===== src/rtl/fsm_var_id_matcher_pkg.sv =====
// Shared types and constants for the serial ID-frame matcher.
package fsm_var_id_matcher_pkg;

  localparam int FRAME_W = 4;
  localparam int CNT_W   = 2;

  typedef enum logic [1:0] {
    IDLE  = 2'd0,
    RX    = 2'd1,
    CHECK = 2'd2
  } state_t;

  // A frame is accepted if it equals either configured ID.
  function automatic logic id_match(input logic [FRAME_W-1:0] frame,
                                    input logic [FRAME_W-1:0] id_a,
                                    input logic [FRAME_W-1:0] id_b);
    return (frame == id_a) || (frame == id_b);
  endfunction

endpackage


===== src/rtl/fsm_var_id_matcher_shifter.sv =====
// MSB-first frame assembler: bit counter selects which frame bit the next
// serial sample lands in; done flags the sample that completes the frame.
module serial_frame_shifter
  import fsm_var_id_matcher_pkg::*;
(
  input  logic               clk,
  input  logic               rst,
  input  logic               load,   // first sample of a frame, goes to MSB
  input  logic               shift,  // subsequent samples
  input  logic               clear,  // discard a partial frame
  input  logic               din,
  output logic [FRAME_W-1:0] frame,
  output logic               done
);

  logic [CNT_W-1:0] cnt;
  logic [CNT_W-1:0] pos;

  // Sample with count k lands in bit FRAME_W-1-k (MSB first).
  assign pos  = CNT_W'(FRAME_W-1) - cnt;
  assign done = shift && (cnt == CNT_W'(FRAME_W-1));

  // Frame/counter update; counter wraps to 0 after the last bit.
  always_ff @(posedge clk) begin
    if (rst || clear) begin
      frame <= '0;
      cnt   <= '0;
    end else if (load) begin
      frame <= {din, {(FRAME_W-1){1'b0}}};
      cnt   <= CNT_W'(1);
    end else if (shift) begin
      frame[pos] <= din;
      cnt        <= cnt + CNT_W'(1);
    end
  end

endmodule


===== src/rtl/fsm_var_id_matcher.sv =====
// Serial ID-frame receiver: collects 4-bit frames while start is high and
// pulses hit when a completed frame matches ID_1 or ID_2.
module fsm_var_id_matcher
  import fsm_var_id_matcher_pkg::*;
#(
  parameter int ID_1 = 1,
  parameter int ID_2 = 2
) (
  input  logic               clk,
  input  logic               rst,
  input  logic               start,
  input  logic               in,
  output logic               hit,
  output logic [FRAME_W-1:0] out
);

  // IDs wider than a frame are truncated to the frame width.
  localparam logic [FRAME_W-1:0] ID1_T = FRAME_W'(ID_1);
  localparam logic [FRAME_W-1:0] ID2_T = FRAME_W'(ID_2);

  state_t             state;
  logic               load;
  logic               shift;
  logic               clear;
  logic               done;
  logic [FRAME_W-1:0] frame;

  // Shifter controls decoded from the current state and the enable level.
  assign load  = (state == IDLE) &&  start;
  assign shift = (state == RX)   &&  start;
  assign clear = (state == RX)   && !start;

  serial_frame_shifter u_shifter (
    .clk   (clk),
    .rst   (rst),
    .load  (load),
    .shift (shift),
    .clear (clear),
    .din   (in),
    .frame (frame),
    .done  (done)
  );

  // Matcher FSM with registered hit/out; CHECK lasts exactly one cycle.
  always_ff @(posedge clk) begin
    if (rst) begin
      state <= IDLE;
      hit   <= 1'b0;
      out   <= '0;
    end else begin
      case (state)
        IDLE: begin
          hit <= 1'b0;
          if (start) state <= RX;
        end
        RX: begin
          hit <= 1'b0;
          if (!start)    state <= IDLE;   // abort, partial frame dropped
          else if (done) state <= CHECK;
        end
        CHECK: begin
          out   <= frame;
          hit   <= id_match(frame, ID1_T, ID2_T);
          state <= IDLE;
        end
        default: begin
          hit   <= 1'b0;
          state <= IDLE;
        end
      endcase
    end
  end

endmodule


===== config.mk =====
export PLATFORM = ihp-sg13g2
export DESIGN_NAME = fsm_var_id_matcher
export DESIGN_NICKNAME = d
export VERILOG_FILES = /design/src/rtl/fsm_var_id_matcher_pkg.sv /design/src/rtl/fsm_var_id_matcher_shifter.sv /design/src/rtl/fsm_var_id_matcher.sv
export SDC_FILE = /design/constraint.sdc
export NUM_CORES = 1
export LEC_CHECK = 0
export ABC_CLOCK_PERIOD_IN_PS = 1100
export BUFFER_PORTS_ARGS = -buffer_cell sg13g2_buf_2
export CAP_MARGIN = 20
export CORE_AREA = 24 24 87 90
export CTS_CLUSTER_DIAMETER = 80
export DETAILED_ROUTE_END_ITERATION = 8
export DIE_AREA = 0 0 111 114
export PLACE_DENSITY = 0.55
export SYNTH_ARGS = -nofsm -noshare
export SYNTH_HDL_FRONTEND = slang
export SYNTH_SLANG_ARGS = --single-unit

===== constraint.sdc =====
create_clock -name clk -period 1.1 [get_ports clk]
set_clock_uncertainty 0.2 [all_clocks]
set_input_delay 0.11 -clock clk [delete_from_list [all_inputs] [get_ports clk]]
set_output_delay 0.11 -clock clk [all_outputs]
set_load 0.02 [all_outputs]

==> impl_results.md, run 1 <==
* Outcome: completed
* Multi-input logic area at 469.9 um^2
* Initial Utilization at 29.34%
* Hold Vio Cnt, Final at 0
* Die Wd at 111 um
* Final GP Congestion at 0.4877
* Most frequent cells in the layout: 13 x tiehi, 12 x buf_2, 11 x nand2_1
* Worst Slack Setup Final at 0.06356 ns
* Die area at 0.01265 mm^2
* Vias at 479
* Wire per inst at 17.24 um
* Tcrit/Tclk final at 94.22%
* CP Capture Type: flip-flop
* Slowest CP cell: dfrbpq_2
* Mapped cell area at 0.001116 mm^2
* Crit Path Category: flip-flop to flip-flop
* Worst slew margin at 93.77%
* First-pass GRT wire length at 2786 um
* Sequential-to-total area share from yosys stat at 57.07%
* CTS tree: built
* Crit path cell chain: buf_2 -> nand4_1 -> mux2_1 -> and2_1
* GRT Util Overall at 2.087%
* Reg area at 642.3 um^2
* Maximum root-to-sink buffer count at 2
* Synthesis-to-layout area growth at 26.50%
* Hold WC Path Type: input port to flip-flop
* Number of max-cap violations at 0
* Mean Syn Cell Area at 17.44 um^2
* Core footprint at 0.003803 mm^2
* Netlist cell types at 20
* Final hold slack at 0.02703 ns
* Max Freq at 964.8 MHz
* Final Total Pwr at 846.6 uW
* Die H at 114 um
* Tap Cells at 0
* IO buf count at 8
* Worst EP arrival at 0.90 ns
* Post-Route WL at 1655 um
* CTS sink cnt at 13
* Post-Synthesis Cells at 64
* Layout cell share with drive strength beyond 1 at 17.71%
* Initial drt markers at 29
* Reg clk slew, reported paths at 0.07 ns
* Critical path's top delay family: simple AND/OR/NAND/NOR gates
* Via/cell ratio at 4.990
* Final Max Tran Viols at 0
* Initial antenna violation count at 0
* Initial DRT Pass Iterations at 4
* YS warnings at 1
* Largest net degree at the start of global routing at 8
* N_diodes at 0
* DR DRC count at 0
* Worst Path Max Fanout at 5
* Post-DP HPWL at 1301 um
* H-tree Lvls at 1
* Fillers at 249
* Clk root buf: buf_2
* Power Density at 599.8 mW/mm^2
* Global route overflow at 0
* Pre-CTS setup slack at 0.04895 ns
* Num CTS Buffers at 3
* Worst path required time at 0.96 ns
* Actual slew at the worst max-slew pin at 0.1563 ns
* Clock insertion delay at the later pin of the skew report at 0.17 ns
* R2r setup slk at 0.06 ns
* Max-fanout violation count at 0
* Critical Path Start Type: flip-flop
* # rows at 16
* Most common cell after layout, fill and taps aside: tiehi
* Post-layout min period at 1.036 ns
* Final setup vio count at 0
* Max stage delay on crit path at 0.23 ns
* Number of global-route vias before repair at 474
* I/O pin count at 9
* VDD IR max at 2.774 mV
* Post-synthesis register bit count at 13
* Worst Path Buf+Inv at 1
* Post-route ant nets at 0
* Final net count at 101
* Leak pwr at 153.3 nW
==> kinds of logic (layout without fill, tap and decap cells) <==
kind of cell	count (synthesis)	count (layout)	synth area share, %
flops	13	13	57.07
other cells	1	13	0.6504
compound gates	8	8	6.504
simple gates	34	34	25.85
buf+inv	2	22	1.138
xor+xnor	3	3	3.902
mux	3	3	4.878
==> per-layer routing <==
metal | GRT usage (%) | up-vias | wire length [um]
Metal2 | 5.052 | 193 | 836
Metal1 | - | 274 | -
Metal5 | 0 | - | 0
Metal3 | 3.495 | 12 | 792
Metal4 | 0 | 0 | 27
==> repair_timing <==
item / in CTS / in global routing
setup endpoints to repair: 0 / 4
hold buffers: 3 / 0
gates resized for setup: 0 / 4
endpoints found under the hold margin: 6 / 0
setup buffers: 0 / 1
==> synth_stat cells <==
cell type  instances  share of area [%]
inv_1              1               0.49
o21ai_1            1               0.81
xor2_1             1                1.3
nand4_1            1               0.98
xnor2_1            2                2.6
tiehi              1               0.65
dfrbpq_1          13                 57
buf_1              1               0.65
nand2b_1           3                2.4
or2_1              1               0.81
nor4_1             2                2.0
nor2b_1            1               0.81
nor2b_2            1                1.1
and2_1             3                2.4
and3_1             1                1.1
nand2_1           11                7.2
a21oi_1            7                5.7
nor2_1             7                4.6
mux2_1             3                4.9
nor3_1             3                2.4
==> cell type report <==
| class | count | share of cell area (%) |
|---|---|---|
| sequential | 13 | 45.50 |
| multi-input combinational | 48 | 33.29 |
| timing repair buffer | 17 | 11.83 |
| tie | 13 | 6.684 |
| clock buffer | 3 | 1.928 |
| clock inverter | 1 | 0.3856 |
| inverter | 1 | 0.3856 |
==> worst min-delay path, stage by stage <==
cell,delay [ns]
buf_2,0.08
nand2b_1,0.05
buf_1,0.09
nor3_1,0.04
==> flip-flops by register name, summed over array words and instances (netlist names) <==
| signal | cells |
|---|---|
| u_shifter.cnt | 2 |
| u_shifter.frame | 4 |
| out | 4 |
| hit | 1 |
| state | 2 |
==> report_power, final <==
part	switching, mW	internal, mW
Combinational	0.0255	0.0232
Sequential	0.00455	0.643
Clock	0.0928	0.0576
Total	0.123	0.724
==> through the flow <==
step           util [%]  cells  area, um^2  setup TNS [ns]
2_1_floorplan         -     76        1203               0
3_3_place_gp      34.35     88        1306               0
3_5_place_dp      34.35     88        1306               0
4_1_cts           36.50     95        1388               0
5_1_grt           37.12     96        1412       -0.007537
6_report          37.12     96        1412               0
==> path summary, 6_finish.rpt <==
kind,startpoint,endpoint,cells after the start
hold reg to reg,out[2],out[2],2
setup / recovery,state[0],u_shifter.frame[0],4
setup reg to reg,state[0],u_shifter.frame[0],4
hold / removal,start,state[0],4
(Power assumes the default switching activity.)
==> inputs of run 2 (changes only) <==
CORE_AREA = default   (was 24 24 87 90)
CORE_MARGIN = 24   (was default)
CORE_UTILIZATION = 25   (was default)
DIE_AREA = default   (was 0 0 111 114)
HOLD_SLACK_MARGIN = 0.06   (was default)
PLACE_DENSITY = 0.5   (was 0.55)
==> run 2 against run 1 <==
Against the previous run:
- the run now ends with negative hold slack unresolved
- hold slack lost 0.083 ns
- non-clock buffer count is the same
- flip-flop and latch count is the same
- maximum frequency shrank 0.10%
- via count shrank 2.5%
- highest routed layer is now Metal3
==> impl_results.md, run 2 (synthesized netlist as in run 1, its figures left out) <==
* Final setup vio count at 0 (unchanged)
* Most common cell after layout, fill and taps aside: tiehi (unchanged)
* Initial DRT Pass Iterations at 4 (unchanged)
* Failing checks: negative hold slack
* Util after Layout at 32.59% (was 37.12%)
* Placed insts at 89 (was 88)
* Initial drt markers at 18 (was 29)
* First-pass GRT wire length at 2800 um (was 2786 um)
* Wire per inst at 18.57 um (was 17.24 um)
* Largest regs: out: 4 flops, u_shifter.frame: 4 flops (unchanged)
* CTS tree: built (unchanged)
* Number of max-cap violations at 0 (unchanged)
* GRT Util Overall at 2.052% (was 2.087%)
* DR DRC count at 0 (unchanged)
* Post-Route WL at 1783 um (was 1655 um)
* IO buf count at 8 (unchanged)
* Unrepaired setup endpoints after global routing: false
* Actual slew at the worst max-slew pin at 0.1641 ns (was 0.1563 ns)
* Worst path required time at 0.96 ns (about the same)
* Final net count at 101 (unchanged)
* Tap Cells at 0 (unchanged)
* Global route overflow at 0 (unchanged)
* Clk root buf: buf_2 (unchanged)
* Die H at 114.8 um (was 114 um)
* Max Freq at 963.9 MHz (was 964.8 MHz)
* Worst slew margin at 93.46% (was 93.77%)
* Post-DP HPWL at 1405 um (was 1301 um)
* Maximum root-to-sink buffer count at 2 (unchanged)
* CP Capture Type: flip-flop (unchanged)
* Core footprint at 0.004287 mm^2 (was 0.003803 mm^2)
* Pre-CTS setup slack at 0.02077 ns (was 0.04895 ns)
* Worst Path Max Fanout at 5 (unchanged)
* Die Wd at 114.8 um (was 111 um)
* Final Max Tran Viols at 0 (unchanged)
* Initial Utilization at 26.03% (was 29.34%)
* Reg clk slew, reported paths at 0.08 ns (was 0.07 ns)
* Final GP Congestion at 0.4478 (was 0.4877)
* Max stage delay on crit path at 0.22 ns (was 0.23 ns)
* Die area at 0.01318 mm^2 (was 0.01265 mm^2)
* Synthesis-to-layout area growth at 25.20% (was 26.50%)
* Crit Path Category: flip-flop to flip-flop (unchanged)
* VDD IR max at 3.438 mV (was 2.774 mV)
* Tcrit/Tclk final at 94.32% (was 94.22%)
* Most frequent cells in the layout: 13 x tiehi, 11 x nand2_1, 11 x buf_2 (was 13 x tiehi, 12 x buf_2, 11 x nand2_1)
* Max-fanout violation count at 0 (unchanged)
* Outcome: finished, violations left (was completed)
* Non-Filler Instances at 96 (unchanged)
* # rows at 17 (was 16)
* Num CTS Buffers at 3 (unchanged)
* Crit path cell chain: nor2b_2 -> nand4_1 -> mux2_1 -> and2_1 (was buf_2 -> nand4_1 -> mux2_1 -> and2_1)
* Worst Setup SP: state[1] (was state[0])
* Worst EP arrival at 0.90 ns (about the same)
* I/O pin count at 9 (unchanged)
* Leak pwr at 181.5 nW (was 153.3 nW)
* Post-layout min period at 1.038 ns (was 1.036 ns)
* R2R Path Start: state[1] (was state[0])
* Clock insertion delay at the later pin of the skew report at 0.18 ns (was 0.17 ns)
* Slowest CP cell: dfrbpq_2 (unchanged)
* CTS sink cnt at 13 (unchanged)
* Hold Vio Cnt, Final at 1 (was 0)
* Vias at 467 (was 479)
* Final hold slack at -0.05620 ns (was 0.02703 ns)
* Setup tns final at 0 ns (unchanged)
* Layout cell share with drive strength beyond 1 at 17.71% (unchanged)
* Initial antenna violation count at 0 (unchanged)
* Largest net degree at the start of global routing at 8 (unchanged)
* N_diodes at 0 (unchanged)
* CTS Hold Buffers Added at 2 (was 3)
* Via/cell ratio at 4.865 (was 4.990)
* Power Density at 608.3 mW/mm^2 (was 599.8 mW/mm^2)
* Number of global-route vias before repair at 485 (was 474)
* H-tree Lvls at 1 (unchanged)
* Hold WC Path Type: input port to flip-flop (unchanged)
* Critical Path Start Type: flip-flop (unchanged)
* Worst Slack Setup Final at 0.06250 ns (was 0.06356 ns)
* Hold_sp: start (unchanged)
* Post-route ant nets at 0 (unchanged)
==> run 2: cell count changes in the layout (fill, tap and decap cells not counted), sizes merged <==
cell / change
dlygate4sd3: -1
buf: +1
==> run 2: final timing paths <==
kind | slack (ns) | end | cells past startpoint
min reg2reg | 0.10 | out[3] | 2
max | 0.06 | u_shifter.frame[0] | 4
min | -0.06 | u_shifter.frame[3] | 3
max reg2reg | 0.06 | u_shifter.frame[0] | 4
==> run 2: cell type report <==
type	count	area (um^2)
fillers	302	2890
flip-flops and latches	13	644.1
multi-input cells	48	464.5
repair buffers	17	156.0
tie cells	13	94.35
clock buffers	3	27.22
clock inverters	1	5.443
inverters	1	5.443
==> run 2: power breakdown <==
| group | internal [mW] | total [mW] | switching (mW) |
|---|---|---|---|
| clock | 0.0577 | 0.156 | 0.0983 |
| combinational | 0.0212 | 0.0456 | 0.0244 |
| sequential | 0.642 | 0.648 | 0.00558 |
| total | 0.721 | 0.850 | 0.128 |
==> run 2: routing by layer <==
metal,wire (um),vias to the layer above,global-route usage [%],share of wire (%)
Metal1,-,273,-,-
Metal2,931,194,4.916,52
Metal3,852,0,3.462,48
Metal4,0,0,0,0
Metal5,0,-,0,0
==> run 2: repair_timing <==
action	4_1_cts	5_1_grt
setup buffers	0	1
endpoints found under the hold margin	13	2
endpoints found under the setup margin	0	5
gates resized for setup	0	5
==> run 2: worst max-delay path, delay by kind of cell, from the launching register on <==
kind	cells	cell delay (ns)
flip-flops	1	0.22
multiplexers	1	0.17
AND/OR/NAND/NOR	3	0.33
==> run 2: per-stage QoR <==
| step | total power, mW | instance area, um^2 |
|---|---|---|
| after CTS | 0.8542 | 1377 |
| after global routing | 0.8788 | 1397 |
| after floorplan | 0.6840 | 1203 |
| after detailed placement | 0.7001 | 1312 |
| final | 0.8498 | 1397 |
| after global placement | 0.7001 | 1312 |
==> inputs of run 3 (changes only) <==
SYNTH_HIERARCHICAL = 1   (was default)
==> run 3 against run 2 <==
Against the previous run:
- the flow finishes with violations (negative hold slack, negative setup slack)
- critical path depth grew 1
- core utilization grew 1.7 points
- count of clock-buffer cells in the layout is the same
- non-clock buffer count grew 4
- sequential power is essentially flat
- flip-flop and latch count is the same
- synthesized cell count is the same
- clock power is essentially flat
- global-route usage shrank 0.12 points
- largest cell class unchanged
==> impl_results.md, run 3 <==
* Outcome: finished, violations left (unchanged)
* Failing checks: negative hold slack, negative setup slack (was negative hold slack)
* Worst Path Buf+Inv at 0 (unchanged)
* Layout cell share with drive strength beyond 1 at 26.00% (was 17.71%)
* Core footprint at 0.004349 mm^2 (was 0.004287 mm^2)
* Initial Utilization at 26.70% (was 26.03%)
* Number of global-route vias before repair at 515 (was 485)
* CTS Hold Buffers Added at 2 (unchanged)
* I/O pin count at 9 (unchanged)
* Final setup vio count at 2 (was 0)
* Sequential-to-total area share from yosys stat at 54.84% (was 57.07%)
* Post-Route WL at 1770 um (was 1783 um)
* Initial antenna violation count at 0 (unchanged)
* Wire per inst at 17.70 um (was 18.57 um)
* Initial drt markers at 11 (was 18)
* Leak pwr at 180.5 nW (was 181.5 nW)
* Post-synth top area cell: dfrbpq_1 (unchanged)
* Final net count at 105 (was 101)
* Worst EP arrival at 1.01 ns (was 0.90 ns)
* GRT Util Overall at 1.935% (was 2.052%)
* YS warnings at 4 (was 1)
* Clock share of power at 18.2% (was 18.4%)
* Top cells by count, synth: 13 x dfrbpq_1, 9 x nand2_1, 8 x and2_1 (was 13 x dfrbpq_1, 11 x nand2_1, 7 x a21oi_1, 7 x nor2_1)
* Max Freq at 885.3 MHz (was 963.9 MHz)
* Die Wd at 116.2 um (was 114.8 um)
* Crit Path Category: flip-flop to flip-flop (unchanged)
* Num CTS Buffers at 3 (unchanged)
* Actual slew at the worst max-slew pin at 0.1691 ns (was 0.1641 ns)
* Max-fanout violation count at 0 (unchanged)
* Psw at 131.1 uW (was 128.2 uW)
* Critical Path Start Type: flip-flop (unchanged)
* Most frequent cell after synthesis: dfrbpq_1 (unchanged)
* Vias at 489 (was 467)
* # rows at 17 (unchanged)
* Worst path required time at 0.98 ns (was 0.96 ns)
* Mean Syn Cell Area at 18.14 um^2 (was 17.44 um^2)
* Seq pwr share at 75.1% (was 76.3%)
* Unrepaired setup endpoints after global routing: true (was false)
* Netlist cell types at 19 (was 20)
* Hold WC Path Type: input port to flip-flop (unchanged)
* Top cell type's share of synthesized area at 54.84% (was 57.07%)
* CTS sink cnt at 13 (unchanged)
* Worst Slack Setup Final at -0.02958 ns (was 0.06250 ns)
* Comb power frac at 6.7% (was 5.4%)
* Maximum root-to-sink buffer count at 2 (unchanged)
* Global route overflow at 0 (unchanged)
* Largest regs: out: 4 flops, u_shifter/frame: 4 flops (was out: 4 flops, u_shifter.frame: 4 flops)
* Final Max Tran Viols at 0 (unchanged)
* Crit path cell chain: nor2b_2 -> and2_2 -> and3_2 -> mux2_1 -> and2_1 (was nor2b_2 -> nand4_1 -> mux2_1 -> and2_1)
* Area contributors post-synth: dfrbpq_1 55%, and2_1 6.3%, mux2_1 6.3%, nand2_1 5.6%, a21oi_1 3.9% (was dfrbpq_1 57%, nand2_1 7.2%, a21oi_1 5.7%, mux2_1 4.9%, nor2_1 4.6%)
* VDD IR max at 2.678 mV (was 3.438 mV)
* Post-route ant nets at 0 (unchanged)
* Final GP Congestion at 0.4875 (was 0.4478)
* Tap Cells at 0 (unchanged)
* P_int at 728.7 uW (was 721.4 uW)
* Post-Synthesis Cells at 64 (unchanged)
* Initial DRT Pass Iterations at 4 (unchanged)
* Via/cell ratio at 4.890 (was 4.865)
* Clock insertion delay at the later pin of the skew report at 0.18 ns (about the same)
* Most frequent cells in the layout: 13 x buf_2, 13 x tiehi, 12 x dfrbpq_1 (was 13 x tiehi, 11 x nand2_1, 11 x buf_2)
* Clk root buf: buf_2 (unchanged)
* H-tree Lvls at 1 (unchanged)
* Die area at 0.01349 mm^2 (was 0.01318 mm^2)
* Power Density at 576.6 mW/mm^2 (was 608.3 mW/mm^2)
* Sw Ratio at 15.25% (was 15.09%)
* CTS tree: built (unchanged)
* Slowest CP cell: dfrbpq_2 (unchanged)
* Post-layout min period at 1.130 ns (was 1.038 ns)
* IO buf count at 8 (unchanged)
* Post-synthesis register bit count at 13 (unchanged)
* Hold Vio Cnt, Final at 1 (unchanged)
* Synthesis-to-layout area growth at 28.44% (was 25.20%)
* Number of max-cap violations at 0 (unchanged)
* Primary FF master, synth: dfrbpq_1 (unchanged)
* Die H at 116.2 um (was 114.8 um)
* Tcrit/Tclk final at 102.7% (was 94.32%)
* N_diodes at 0 (unchanged)
* Util after Layout at 34.29% (was 32.59%)
* Reg clk slew, reported paths at 0.08 ns (about the same)
* Max stage delay on crit path at 0.21 ns (was 0.22 ns)
* First-pass GRT wire length at 2880 um (was 2800 um)
* Critical path's top delay family: simple AND/OR/NAND/NOR gates (unchanged)
* Worst slew margin at 93.26% (was 93.46%)
* Final hold slack at -0.07868 ns (was -0.05620 ns)
* CP Capture Type: flip-flop (unchanged)
* DR DRC count at 0 (unchanged)
* Mapped cell area at 0.001161 mm^2 (was 0.001116 mm^2)
* Largest net degree at the start of global routing at 8 (unchanged)
* Worst Path Max Fanout at 7 (was 5)
run 3: changes by cell type in the layout (fill, tap and decap cells not counted), moves of 3 or more:
cell and delta:
and2_1 +5, nor2_1 -5, nor2b_2 +4, dfrbpq_1 +3
dfrbpq_2 -3
run 3: layer usage:
layer / vias up / wire, um / global-route usage (%) / part of all wire (%)
Metal5: - / 0 / 0 / 0
Metal4: 0 / 11 / 0 / 0.62
Metal3: 3 / 909 / 3.926 / 51
Metal2: 208 / 848 / 3.761 / 48
Metal1: 278 / - / - / -
run 3: worst reg2reg max path, delay by kind of cell (launching register included):
family,cells,stage delay (ns)
flip-flops,1,0.21
multiplexers,1,0.16
AND/OR/NAND/NOR,4,0.48
run 3: cell families (layout without fill, tap and decap cells):
logic type | Yosys count | in the layout | synth area share [%]
multiplexers | 4 | 4 | 6.250
AND/OR/NAND/NOR | 37 | 37 | 30.78
XOR/XNOR | 2 | 2 | 2.500
buffers and inverters | 1 | 26 | 0.4688
AO/OA/AOI/OAI | 5 | 5 | 3.906
other | 2 | 13 | 1.250
flip-flops | 13 | 13 | 54.84
run 3: worst paths after layout:
path,startpoint,endpoint,slack [ns],cells after the start
hold / removal,start,state[0],-0.08,3
hold reg to reg,out[3],out[3],0.11,2
setup / recovery,state[0],u_shifter/frame[0],-0.03,5
setup reg to reg,state[0],u_shifter/frame[0],-0.03,5
run 3: layout make-up:
class | count | area (um^2)
clock buffers | 3 | 27.22
flip-flops and latches | 13 | 638.7
inverters | 1 | 5.443
tie cells | 13 | 94.35
multi-input cells | 48 | 531.6
fillers | 303 | 2858
repair buffers | 21 | 188.7
clock inverters | 1 | 5.443
run 3: what timing repair did:
item | CTS | global route
endpoints found under the hold margin | 12 | 2
resized for setup | 0 | 6
pin swaps | 3 | 5
endpoints found under the setup margin | 3 | 8
setup buffers | 3 | 1
run 3: power by group through the flow:
stage | Clock, mW | Combinational, mW | Sequential [mW]
2_1_floorplan | 0 | 0.0279 | 0.659
3_3_place_gp | 0 | 0.0452 | 0.660
3_5_place_dp | 0 | 0.0447 | 0.661
4_1_cts | 0.167 | 0.0504 | 0.645
5_1_grt | 0.184 | 0.0635 | 0.644
6_report | 0.157 | 0.0575 | 0.646
run 3: metrics by stage:
| stage | setup slack [ns] | power, mW | area [um^2] | TNS [ns] | instances |
|---|---|---|---|---|---|
| floorplan | -0.01063 | 0.6873 | 1243 | -0.01063 | 75 |
| global placement | 0.003267 | 0.7055 | 1368 | 0 | 90 |
| detailed placement | -0.01929 | 0.7052 | 1368 | -0.01929 | 90 |
| CTS | -0.03270 | 0.8624 | 1455 | -0.04801 | 99 |
| global route | -0.07269 | 0.8913 | 1491 | -0.3459 | 100 |
| finish | -0.02958 | 0.8600 | 1491 | -0.03942 | 100 |
